[config.mk]
export PLATFORM = asap7
export DESIGN_NAME = tdm_demux_1x8
export DESIGN_NICKNAME = d
export VERILOG_FILES = /design/src/rtl/tdm_demux_1x8.sv
export SDC_FILE = /design/constraint.sdc
export NUM_CORES = 1
export LEC_CHECK = 0
export BUFFER_PORTS_ARGS = -buffer_cell BUFx2_ASAP7_75t_R
export CORE_MARGIN = 1.2
export CORE_UTILIZATION = 30
export CORNER = BC
export CTS_CLUSTER_DIAMETER = 50
export DETAILED_ROUTE_END_ITERATION = 7
export PLACE_DENSITY = 0.53
export SYNTH_ARGS = -nofsm -noshare
export SYNTH_HDL_FRONTEND = slang
export SYNTH_SLANG_ARGS = --single-unit
[constraint.sdc]
# times in ps, capacitances in fF
create_clock -name clk -period 170 [get_ports clk]
set_clock_uncertainty 10 [all_clocks]
set_input_delay 8.5 -clock clk [delete_from_list [all_inputs] [get_ports clk]]
set_output_delay 8.5 -clock clk [all_outputs]
set_load 2 [all_outputs]
[src/rtl/tdm_demux_1x8.sv]
// Receive end of a serial 8-slot TDM link. Each accepted bit is steered into a
// shadow lane, and every completed frame is presented as a parallel word.
module tdm_demux_1x8 #(
    parameter bit LSB_FIRST = 1'b1
) (
    input  logic       clk,
    input  logic       rst_n,
    input  logic       din,
    input  logic       din_valid,
    input  logic       sync,
    output logic [7:0] out,
    output logic       out_valid,
    output logic [2:0] slot,
    output logic       sync_err
);

    logic [7:0] shadow;
    logic [7:0] shadow_next;
    logic [2:0] eff_slot;
    logic [2:0] lane;
    logic [2:0] slot_next;
    logic       complete;
    logic       sync_err_next;

    // sync overrides the counter before lane selection, so a sync-forced bit
    // always lands in slot 0 and can never complete a frame.
    always_comb begin
        eff_slot      = sync ? 3'd0 : slot;
        lane          = LSB_FIRST ? eff_slot : ~eff_slot;
        shadow_next   = shadow;
        slot_next     = slot;
        complete      = 1'b0;
        sync_err_next = sync && (slot != 3'd0);
        if (din_valid) begin
            shadow_next[lane] = din;
            slot_next         = eff_slot + 3'd1;
            complete          = (eff_slot == 3'd7);
        end else if (sync) begin
            slot_next = 3'd0;
        end
    end

    always_ff @(posedge clk or negedge rst_n) begin
        if (!rst_n) begin
            shadow    <= '0;
            out       <= '0;
            out_valid <= 1'b0;
            slot      <= '0;
            sync_err  <= 1'b0;
        end else begin
            shadow    <= shadow_next;
            slot      <= slot_next;
            out_valid <= complete;
            sync_err  <= sync_err_next;
            if (complete) begin
                out <= shadow_next;
            end
        end
    end

endmodule

Yosys cells after proc, flatten, opt, wreduce, memory -nomap -nowiden. Cells that the tools add are included.

Latch bits: 0. Output and inout port bits: 13. Bits in writable memories: 0. ROM bits: 0. Input bits: 5. Logic and storage cells: 19. Memories kept: 0. Flip-flop bits (word level): 21.

$lt $le $gt $ge: 2. Add/sub/neg operators: 1. Bitwise operators: 0. Multiply operators: 0. Reductions and logical operators: 3. Equal/unequal tests: 1. Mux-type cells: 7. Shifts and indexed selects: 0. Div/mod/pow operators: 0.

Operators with widths (count): 8-bit bitwise mux (1); 8-bit two-way mux (1); 3-bit two-way mux (2); 3-bit by 4-bit < comparator with 1-bit output (second input constant) (1); 3-bit by 1-bit adder with 3-bit output (second input constant) (1); 1-bit demux with 3-bit select (1); 3-bit equality test (second input constant) (1); 3-bit by 1-bit greater-or-equal comparator with 1-bit output (second input constant) (1); 3-bit nonzero test (1); 1-bit logical AND (2); 1-bit two-way mux (2).

Logic depth before layout (Yosys ltp). Gate-level depths: netlist of the first run.

Depth after elaboration: 7. Depth in mapped cells: 6. Gate-level depth less buffers: 4.

Worst setup path after synthesis of the first run. Ideal clock, no wire load.

Path kind: reg-to-reg. Start point: register slot[0]. End point: register out[7]. Library setup time: 14.7 ps. Cell stages (with the launch flop): 6. Setup slack: 2.9 ps. Arrival time: 142.5 ps. Path buffers: 1. Cell sequence: DFFASRHQNx1 OR2x2 OR4x1 BUFx6f INVx4 OA21x2.

Elaborated cells on any way between the ends: 10. Those cells by class: 2 x order compare; 1 x eq/ne; 6 x mux; 1 x reduce/logical.

RTL lines: from (decl) (RTL line 13) `output logic [2:0] slot,`; from (signal assigned) (RTL line 52) `slot <= slot_next;`; 3-bit two-way mux; 3-bit equality test (RTL line 37) `complete = (eff_slot == 3'd7);`; 1-bit two-way mux (RTL line 34) `if (din_valid) begin`; named net complete (RTL line 22) `logic complete;`; to (signal assigned) (RTL line 56) `out <= shadow_next;`; to (decl) (RTL line 11) `output logic [7:0] out,`.

The timed path passes the listed nets, and every way through them passes these cells. A chain may end at the register's enable or synchronous reset.

Worst setup path in the final report of the first run.
Start point: register slot[1]. End point: register out[2].

Cells in the longest elaborated chain, start to end: 7. Elaborated cells on any way between the ends: 10. Those cells by class: 2 x order compare; 1 x eq/ne; 6 x mux; 1 x reduce/logical.

RTL lines: 3-bit two-way mux *; 3-bit by 4-bit < comparator with 1-bit output (not written as such) / 3-bit by 1-bit greater-or-equal comparator with 1-bit output (equally long branches) (RTL line 35) `shadow_next[lane] = din;`; 1-bit logical AND (not written as such) (RTL line 35); 1-bit two-way mux (not written as such) (RTL line 35); 1-bit demux with 3-bit select (RTL line 35); 8-bit bitwise mux (RTL line 35); 8-bit two-way mux (RTL line 34).

Mark *: on every way between the ends. The rest lies on a longest branch, timed or not.

==> results of run 1 <==
==> cells by family after synthesis <==
group | after synthesis | share of synthesized area
other | 1 | 0.00321
buffers and inverters | 18 | 0.0782
XOR/XNOR | 2 | 0.0236
AND/OR/NAND/NOR | 31 | 0.207
flip-flops | 20 | 0.557
AO/OA/AOI/OAI | 18 | 0.132
==> worst max-delay path: stages (launching register included) <==
cell	delay (ps)
DFFASRHQNx1	60
OR2x2	25
OR4x1	31
NAND2x1	12
AO21x2	15
==> where the power goes <==
group,switching [mW],internal (mW)
combinational,0.0609,0.0742
sequential,0.0178,0.192
clock,0.0512,0.0242
total,0.130,0.290
==> layer usage <==
metal  wire [um]  vias to the layer above  part of all wire  track usage
M1             -                      368                 -            -
M2           110                      478              0.48       0.0881
M3            98                       33              0.42       0.0631
M4            15                        8             0.065       0.0143
M5             6                        0             0.026       0.0129
M6             0                        0                 0            0
M7             0                        -                 0            0
==> registers in the layout, summed over array words and instances (netlist names) <==
| signal | cells |
|---|---|
| shadow | 7 |
| out | 8 |
| sync_err | 1 |
| out_valid | 1 |
| slot | 3 |
==> stage by stage <==
step	setup WS [ps]	utilization	cell area [um2]
2_1_floorplan	2.89	-	14.4
3_3_place_gp	6.17	0.396	17.0
3_5_place_dp	6.46	0.396	17.0
4_1_cts	2.57	0.416	17.9
5_1_grt	0.642	0.422	18.2
6_report	4.78	0.422	18.2
==> layout make-up <==
| class | instances | area (um2) |
|---|---|---|
| fillers | 236 | 24.9 |
| well taps | 48 | 1.40 |
| repair buffers | 32 | 2.48 |
| clock buffers | 3 | 0.219 |
| multi-input cells | 51 | 4.93 |
| tie cells | 20 | 0.875 |
| inverters | 15 | 0.700 |
| flip-flops and latches | 20 | 7.58 |
==> placed cells by master (no fill, tap or decap), types with 4 or more instances in the layout <==
cell type	instances
BUFx2	29
INVx1	14
AO21x1	5
OA21x2	7
OR4x1	4
DFFASRHQNx1	20
NOR2x1	5
AND2x2	6
BUFx3	5
AO21x2	4
NAND2x1	7
TIEHIx1	20
==> worst paths after layout <==
kind,start,endpoint,slack [ps],cells past startpoint
worst max-delay path,slot[1],out[2],5,4
worst min-delay path,din,out[7],2,4
worst max register to register,slot[1],out[2],5,4
worst min register to register,shadow[5],out[5],31,1
max in group asynchronous,rst_n,shadow[5],129,4
min in group asynchronous,rst_n,out[6],4,4
==> synth_stat cells (all sizes together) <==
cell type	count
TIEHI	1
AOI21	2
OR4	4
AO21	9
BUF	3
NAND2	7
XNOR2	2
OR3	2
OR2	3
DFFASRHQN	20
AND4	1
OA21	7
AND2	6
AND3	2
INV	15
OR5	1
NOR2	5
==> repair_timing <==
action / in CTS / in global routing
setup buffers: 0 / 3
hold buffers: 9 / 0
endpoints found under the setup margin: 0 / 6
hold endpoints to repair: 30 / 0
==> out/results.txt, run 1 <==
CTS max path bufs = 2
Synthesized cell area = 13.6 um2
Largest net degree at the start of global routing = 21
Min Hold Slack = 2.09 ps
Vias per std cell = 4.69
Clock slew at reported path FFs = 23 ps
CTS Buf Count = 3
Setup TNS = 0 ps
Leakage power = 8.98 nW
Cells after Synth = 90
Post-CTS resize count = 0
Hold Crit Class = primary input to flip-flop
Synthesized area per cell = 0.151 um2
WL per Instance = 1.22 um
Rel. slew slack = 0.790
Unrepaired setup endpoints after global routing = false
Site Rows = 24
CP Max Fanout = 7
Via count = 887
Input/output buffers = 17
Sink Count = 20
Die Wd = 9.14 um
CTS tree = done
Share of cells above drive strength 1 = 0.411
Crit path required time = 181 ps
Yosys warning total = 1
Library cells used by synthesis = 20
Initial core utilization = 0.316
Synth-to-layout area growth = 33.5%
Synth area leader = DFFASRHQNx1
Root Buffer = BUFx2
Total die area = 83.5 um2
H-tree depth = 1
Final period util = 0.972
CP startpoint kind = flip-flop
Critical path arrival = 177 ps
VDD IR-drop max = 3.67 mV
Hold Fails Final Rpt = 0
Number of global-route vias before repair = 871
Core area = 43.0 um2
Critical path start-end classification = flip-flop to flip-flop
Maximum clock rate = 6.05 GHz
Placed wire-length estimate = 171 um
Max Cap Violations = 0
Initial DRC Count = 18
Overall routing resource usage = 0.0364
Crit. End Element = flip-flop
Outcome = finished clean
Final WL = 231 um
Pwr/cell area = 23100 nW/um2
Tot Pwr = 0.420 mW
Slew @ Worst Pin = 67.1 ps
# diodes = 0
Setup-failing EPs final = 0
Slew Viols, Final = 0
Final cell count without fillers = 189
Post-Place Cells = 174
Ports = 18
GP Congestion = 0.470
Detail Route Antenna Nets = 0
Area share of the largest cell type after synthesis = 0.557
Main area contributors after synthesis = DFFASRHQNx1 56%, OA21x2 5.2%, INVx1 4.5%
Tmin final = 165 ps
#FFs+latches synth = 20
DR pass1 iterations = 3
Total congestion overflow = 0
Sequential share of the synthesized area = 0.557
Worst-Skew Late Latency = 33 ps
Layout Nets = 148
Residual DRC count = 0
Die height = 9.14 um
First-pass GRT wire length = 404 um
No activity file was read; power rests on OpenSTA's default activity.
==> run 2, diff against run 1 <==
- REMOVE_ABC_BUFFERS: default -> 1
==> run 2 against run 1 <==
Effect of this change: the flow now finishes with violations (setup timing); global-route usage barely moved; routed wire length grew 3.9%; first-iteration DRC count down 56%; die area unchanged; flip-flop and latch count unchanged; critical path depth did not move; critical path type unchanged; critical endpoint unchanged; largest cell class unchanged; largest power group unchanged.
==> out/results.txt, run 2 (synthesized netlist as in run 1, its figures left out) <==
Initial core utilization = 0.316 (unchanged)
Post-Place Cells = 175 (+0.57%)
Most common cell after layout, fill and taps aside = BUFx2
Setup TNS = -0.247 ps (-0.247 ps)
Final WL = 240 um (+3.9%)
Clock slew at reported path FFs = 28 ps (+4 ps)
Commonest non-fill, non-tap cells in the layout = 31 x BUFx2, 20 x DFFASRHQNx1, 20 x TIEHIx1
Number of global-route vias before repair = 852 (-2.2%)
Violated checks = setup timing
Gr busiest metal = M2
GP Congestion = 0.475 (+1.1%)
Detail Route Antenna Nets = 0 (unchanged)
M2 Use GR = 0.0809 (-0.00717)
CTS max path bufs = 2 (unchanged)
Setup-failing EPs final = 1 (+1)
Largest net degree at the start of global routing = 21 (unchanged)
Top flop regs = out: 8 flops, shadow: 7 flops, slot: 3 flops
Rel. slew slack = 0.795 (+0.00445)
Critical path start-end classification = flip-flop to flip-flop
Input/output buffers = 17 (unchanged)
Slew Viols, Final = 0 (unchanged)
Residual DRC count = 0 (unchanged)
Crit. End Element = flip-flop
Crit path required time = 182 ps (about the same)
Slew @ Worst Pin = 65.7 ps (-1.43 ps)
Pwr/cell area = 23500 nW/um2 (+1.6%)
DR pass1 iterations = 2 (-1)
Total congestion overflow = 0 (unchanged)
Leakage power = 9.16 nW (+2.0%)
VDD IR-drop max = 4.03 mV (+9.8%)
Site Rows = 24 (unchanged)
Die height = 9.14 um (unchanged)
Biggest register = out
Critical path arrival = 183 ps (+6 ps)
Root Buffer = BUFx2
Layout Nets = 149 (+0.68%)
Unrepaired setup endpoints after global routing = true
Outcome = finished, violations left
Core area = 43.0 um2 (unchanged)
Tmin final = 170 ps (+5.03 ps)
CTS tree = done
First-pass GRT wire length = 400 um (-0.99%)
DP Worst Slack = 5.89 ps (-0.563 ps)
Via count = 939 (+5.9%)
Overall routing resource usage = 0.0364 (-0.0000775)
Total die area = 83.5 um2 (unchanged)
Initial DRC Count = 8 (-10)
Hold Fails Final Rpt = 0 (unchanged)
Final cell count without fillers = 191 (+1.1%)
Synth-to-layout area growth = 34.9%
Vias per std cell = 4.92 (+4.8%)
Placed wire-length estimate = 177 um (+3.6%)
M4 usage = 0.0133 (-0.000951)
Max reg flops = 8 (unchanged)
Max Cap Violations = 0 (unchanged)
CTS Buf Count = 3 (unchanged)
Final period util = 1.00 (+0.0296)
Maximum clock rate = 5.87 GHz (-3.0%)
Ports = 18 (unchanged)
CP startpoint kind = flip-flop
# diodes = 0 (unchanged)
PnR worst setup slack = -0.247 ps (-5.03 ps)
H-tree depth = 1 (unchanged)
WL per Instance = 1.26 um (+2.8%)
Worst-Skew Late Latency = 35 ps (+2 ps)
Grt M3 use = 0.0682 (+0.00511)
Die Wd = 9.14 um (unchanged)
Hold Crit Class = primary input to flip-flop
Sink Count = 20 (unchanged)
Share of cells above drive strength 1 = 0.427 (+0.0152)
CP Max Fanout = 7 (unchanged)
run 2: cell count changes in the layout (fill, tap and decap cells not counted):
| cell | change |
|---|---|
| BUFx3 | -1 |
| INVx3 | +1 |
| NAND2x1 | -1 |
| NAND2x2 | +1 |
| BUFx2 | +2 |
run 2: area by class of cell:
| class | instances | area (um2) |
|---|---|---|
| multi-input combinational | 51 | 4.99 |
| sequential | 20 | 7.58 |
| inverter | 15 | 0.700 |
| tap | 48 | 1.40 |
| tie | 20 | 0.875 |
| timing repair buffer | 33 | 2.54 |
| clock buffer | 3 | 0.219 |
| clock inverter | 1 | 0.0729 |
| fill | 235 | 24.7 |
run 2: where the power goes:
group | switching (mW) | internal, mW | leakage (nW)
registers | 0.0176 | 0.192 | 2.35
logic | 0.0633 | 0.0725 | 6.63
clock network | 0.0585 | 0.0275 | 0.179
run 2: routing by layer:
layer	part of all wire	wire [um]
M2	0.44	106
M3	0.45	109
M4	0.067	16
M5	0.033	8
M6	0	0
M7	0	0
run 2: metrics by stage:
step                total power, mW  hold slack, ps   util  area (um2)
floorplan                     0.307           -18.4      -        14.1
global placement              0.344            9.41  0.398        17.1
detailed placement            0.344            9.39  0.398        17.1
CTS                           0.433           0.237  0.423        18.2
global route                  0.449           0.413  0.427        18.4
finish                        0.431            1.20  0.427        18.4
run 2: worst max-delay path, stage by stage (launching register included):
cell and delay, ps:
DFFASRHQNx1 60, OR2x2 26, OR4x1 30, NAND2x1 14, AO21x2 17
run 2: final timing paths:
path	slack (ps)	end	startpoint	cells past startpoint
setup / recovery	-0.2	out[2]	slot[1]	4
hold / removal	1	shadow[1]	din_valid	4
setup reg to reg	-0.2	out[2]	slot[1]	4
hold reg to reg	31	out[5]	shadow[5]	1
max in group asynchronous	132	shadow[0]	rst_n	4
min in group asynchronous	3	out[6]	rst_n	4
run 2: timing repair:
item / 4_1_cts / 5_1_grt
setup endpoints to repair: 1 / 2
setup buffers: 0 / 1
endpoints found under the hold margin: 30 / 0
hold buffers: 11 / 0
resized for setup: 0 / 1
gates cloned: 0 / 0
pin swaps: 1 / 7
==> run 3, diff against run 2 <==
- CTS_BUF_LIST: default -> BUFx2_ASAP7_75t_R
- MAX_ROUTING_LAYER: default -> M5
==> run 3 against run 2 <==
Effect of this change: the run now ends clean; combinational power about the same; die area unchanged; final area grew 0.32%; sequential power is essentially flat; power is 0.81% lower; flip-flop and latch count did not move; worst hold slack better by 0.92 ps; clock-buffer cell count did not move; setup slack gained 1.0 ps; largest power group unchanged; highest routed layer unchanged.
==> out/results.txt, run 3 (synthesized netlist as in run 1, its figures left out) <==
Final cell count without fillers = 192 (+0.52%)
Critical path arrival = 182 ps (about the same)
Top flop regs = out: 8 flops, shadow: 7 flops, slot: 3 flops
VDD IR-drop max = 3.89 mV (-3.5%)
Slew @ Worst Pin = 67.3 ps (+1.64 ps)
Root Buffer = BUFx2
Vias per std cell = 4.87 (-0.94%)
Crit path cell chain = OR2x2, OR4x1, BUFx6f, NAND2x1, OA21x2
Max reg flops = 8 (unchanged)
Critical path start-end classification = flip-flop to flip-flop
Routed wire length on M4 = 14 um (-13%)
Hold Crit Class = primary input to flip-flop
First-pass GRT wire length = 410 um (+2.5%)
WL per Instance = 1.29 um (+2.4%)
Crit path buf inv count = 1 (+1)
Final WL = 247 um (+2.9%)
Ports = 18 (unchanged)
Residual DRC count = 0 (unchanged)
Top Layer Used = M5
# diodes = 0 (unchanged)
CP Max Fanout = 5 (-2)
Core area = 43.0 um2 (unchanged)
Largest net degree at the start of global routing = 21 (unchanged)
Detail Route Antenna Nets = 0 (unchanged)
Total congestion overflow = 0 (unchanged)
Hold Fails Final Rpt = 0 (unchanged)
Slew Viols, Final = 0 (unchanged)
Final period util = 0.996 (-0.00592)
GP Congestion = 0.507 (+6.8%)
Total die area = 83.5 um2 (unchanged)
Worst-Skew Late Latency = 35 ps (about the same)
Rel. slew slack = 0.790 (-0.00512)
Die Wd = 9.14 um (unchanged)
Outcome = finished clean
Unrepaired setup endpoints after global routing = true
Pwr/cell area = 23200 nW/um2 (-1.1%)
Cell Area, Placed = 17.1 um2 (unchanged)
Biggest register = out
Worst R2R Start = slot[0]
Tmin final = 169 ps (-1.01 ps)
Number of global-route vias before repair = 884 (+3.8%)
Crit path max-delay family = simple AND/OR/NAND/NOR gates
Via count = 935 (-0.43%)
Maximum clock rate = 5.91 GHz (+0.59%)
Placed wire-length estimate = 182 um (+2.4%)
R2R cell count = 5 (+1)
CTS max path bufs = 2 (unchanged)
Commonest non-fill, non-tap cells in the layout = 31 x BUFx2, 20 x DFFASRHQNx1, 20 x TIEHIx1
Worst path depth = 5 (+1)
WHS Path Cells = 4 (unchanged)
M2 WL = 108 um (+1.9%)
Post-route cell area = 18.4 um2 (+0.32%)
RR Endpoint = out[1]
Peak per-stage delay on the critical path = 46 ps (-14 ps)
H-tree depth = 1 (unchanged)
Crit. End Element = flip-flop
Initial DRC Count = 3 (-5)
CTS Buf Count = 3 (unchanged)
Max Cap Violations = 0 (unchanged)
Crit path required time = 183 ps (about the same)
CTS tree = done
Leakage power = 9.26 nW (+1.1%)
DR pass1 iterations = 3 (+1)
Hold path startpoint = din_valid
Setup-failing EPs final = 0 (-1)
WHS Endpoint = shadow[5]
Crit-path slowest cell = DFFASRHQNx1
Die height = 9.14 um (unchanged)
Initial core utilization = 0.316 (unchanged)
Input/output buffers = 17 (unchanged)
Synth-to-layout area growth = 35.3%
Routed wl M3 = 118 um (+8.3%)
Site Rows = 24 (unchanged)
CP startpoint kind = flip-flop
Clock slew at reported path FFs = 26 ps (about the same)
Share of cells above drive strength 1 = 0.424 (-0.00296)
Most common cell after layout, fill and taps aside = BUFx2
Layout Nets = 150 (+0.67%)
Core Util, Final = 0.428 (+0.00135)
Flop-to-flop setup slack = 0.8 ps (about the same)
Post-Place Cells = 175 (unchanged)
Overall routing resource usage = 0.0492 (+0.0128)
Sink Count = 20 (unchanged)
run 3: changes by cell type in the layout (fill, tap and decap cells not counted):
cell,previous run,this run
NAND2x1,6,7
INVx4,1,0
BUFx3,4,5
NAND2x2,1,0
INVx6,0,1
run 3: final cells by class:
| class | instances | area, um2 |
|---|---|---|
| Clock buffer | 3 | 0.219 |
| Clock inverter | 1 | 0.0729 |
| Fill cell | 233 | 24.6 |
| Inverter | 15 | 0.729 |
| Multi-Input combinational cell | 51 | 4.93 |
| Sequential cell | 20 | 7.58 |
| Tap cell | 48 | 1.40 |
| Tie cell | 20 | 0.875 |
| Timing Repair Buffer | 34 | 2.62 |
run 3: worst max path at each step:
stage,from,end,slack [ps]
6_report,slot[0],out[1],0.8
5_1_grt,slot[1],shadow[2],-4
4_1_cts,slot[1],shadow[2],1
3_5_place_dp,slot[1],shadow[2],5
3_3_place_gp,slot[1],shadow[2],4
2_1_floorplan,slot[0],out[7],-9
run 3: routing by layer:
| metal | global-route usage | vias up |
|---|---|---|
| M7 | - | - |
| M6 | - | 0 |
| M5 | 0.0173 | 0 |
| M4 | 0.0147 | 8 |
| M3 | 0.0689 | 41 |
| M2 | 0.0844 | 513 |
| M1 | - | 373 |
run 3: metrics by stage:
stage | setup slack [ps] | setup TNS, ps | power, mW | hold slack [ps]
after detailed placement | 5.45 | 0 | 0.344 | 9.64
after global placement | 4.37 | 0 | 0.344 | 9.42
after floorplan | -8.69 | -63.3 | 0.307 | -18.4
final | 0.759 | 0 | 0.428 | 2.12
after CTS | 1.21 | 0 | 0.434 | 0.425
after global routing | -3.85 | -17.8 | 0.447 | 0.871
run 3: where the power goes:
part           switching [mW]  leakage, nW  internal (mW)
clock                  0.0573        0.179         0.0274
sequential             0.0177         2.35          0.192
combinational          0.0621         6.73         0.0713
run 3: timing repair:
| action | in CTS | in global routing |
|---|---|---|
| cloned | 0 | 1 |
| resized for setup | 0 | 3 |
| pin swaps | 1 | 4 |
| endpoints found under the hold margin | 30 | 0 |
| hold buffers | 11 | 0 |
| setup buffers | 0 | 1 |
| setup endpoints to repair | 1 | 6 |
run 3: worst reg2reg max path, delay by kind of cell (launching register included):
| family | cells | stage delay (ps) |
|---|---|---|
| compound gates | 1 | 17 |
| buf+inv | 1 | 19 |
| flops | 1 | 46 |
| simple gates | 3 | 66 |
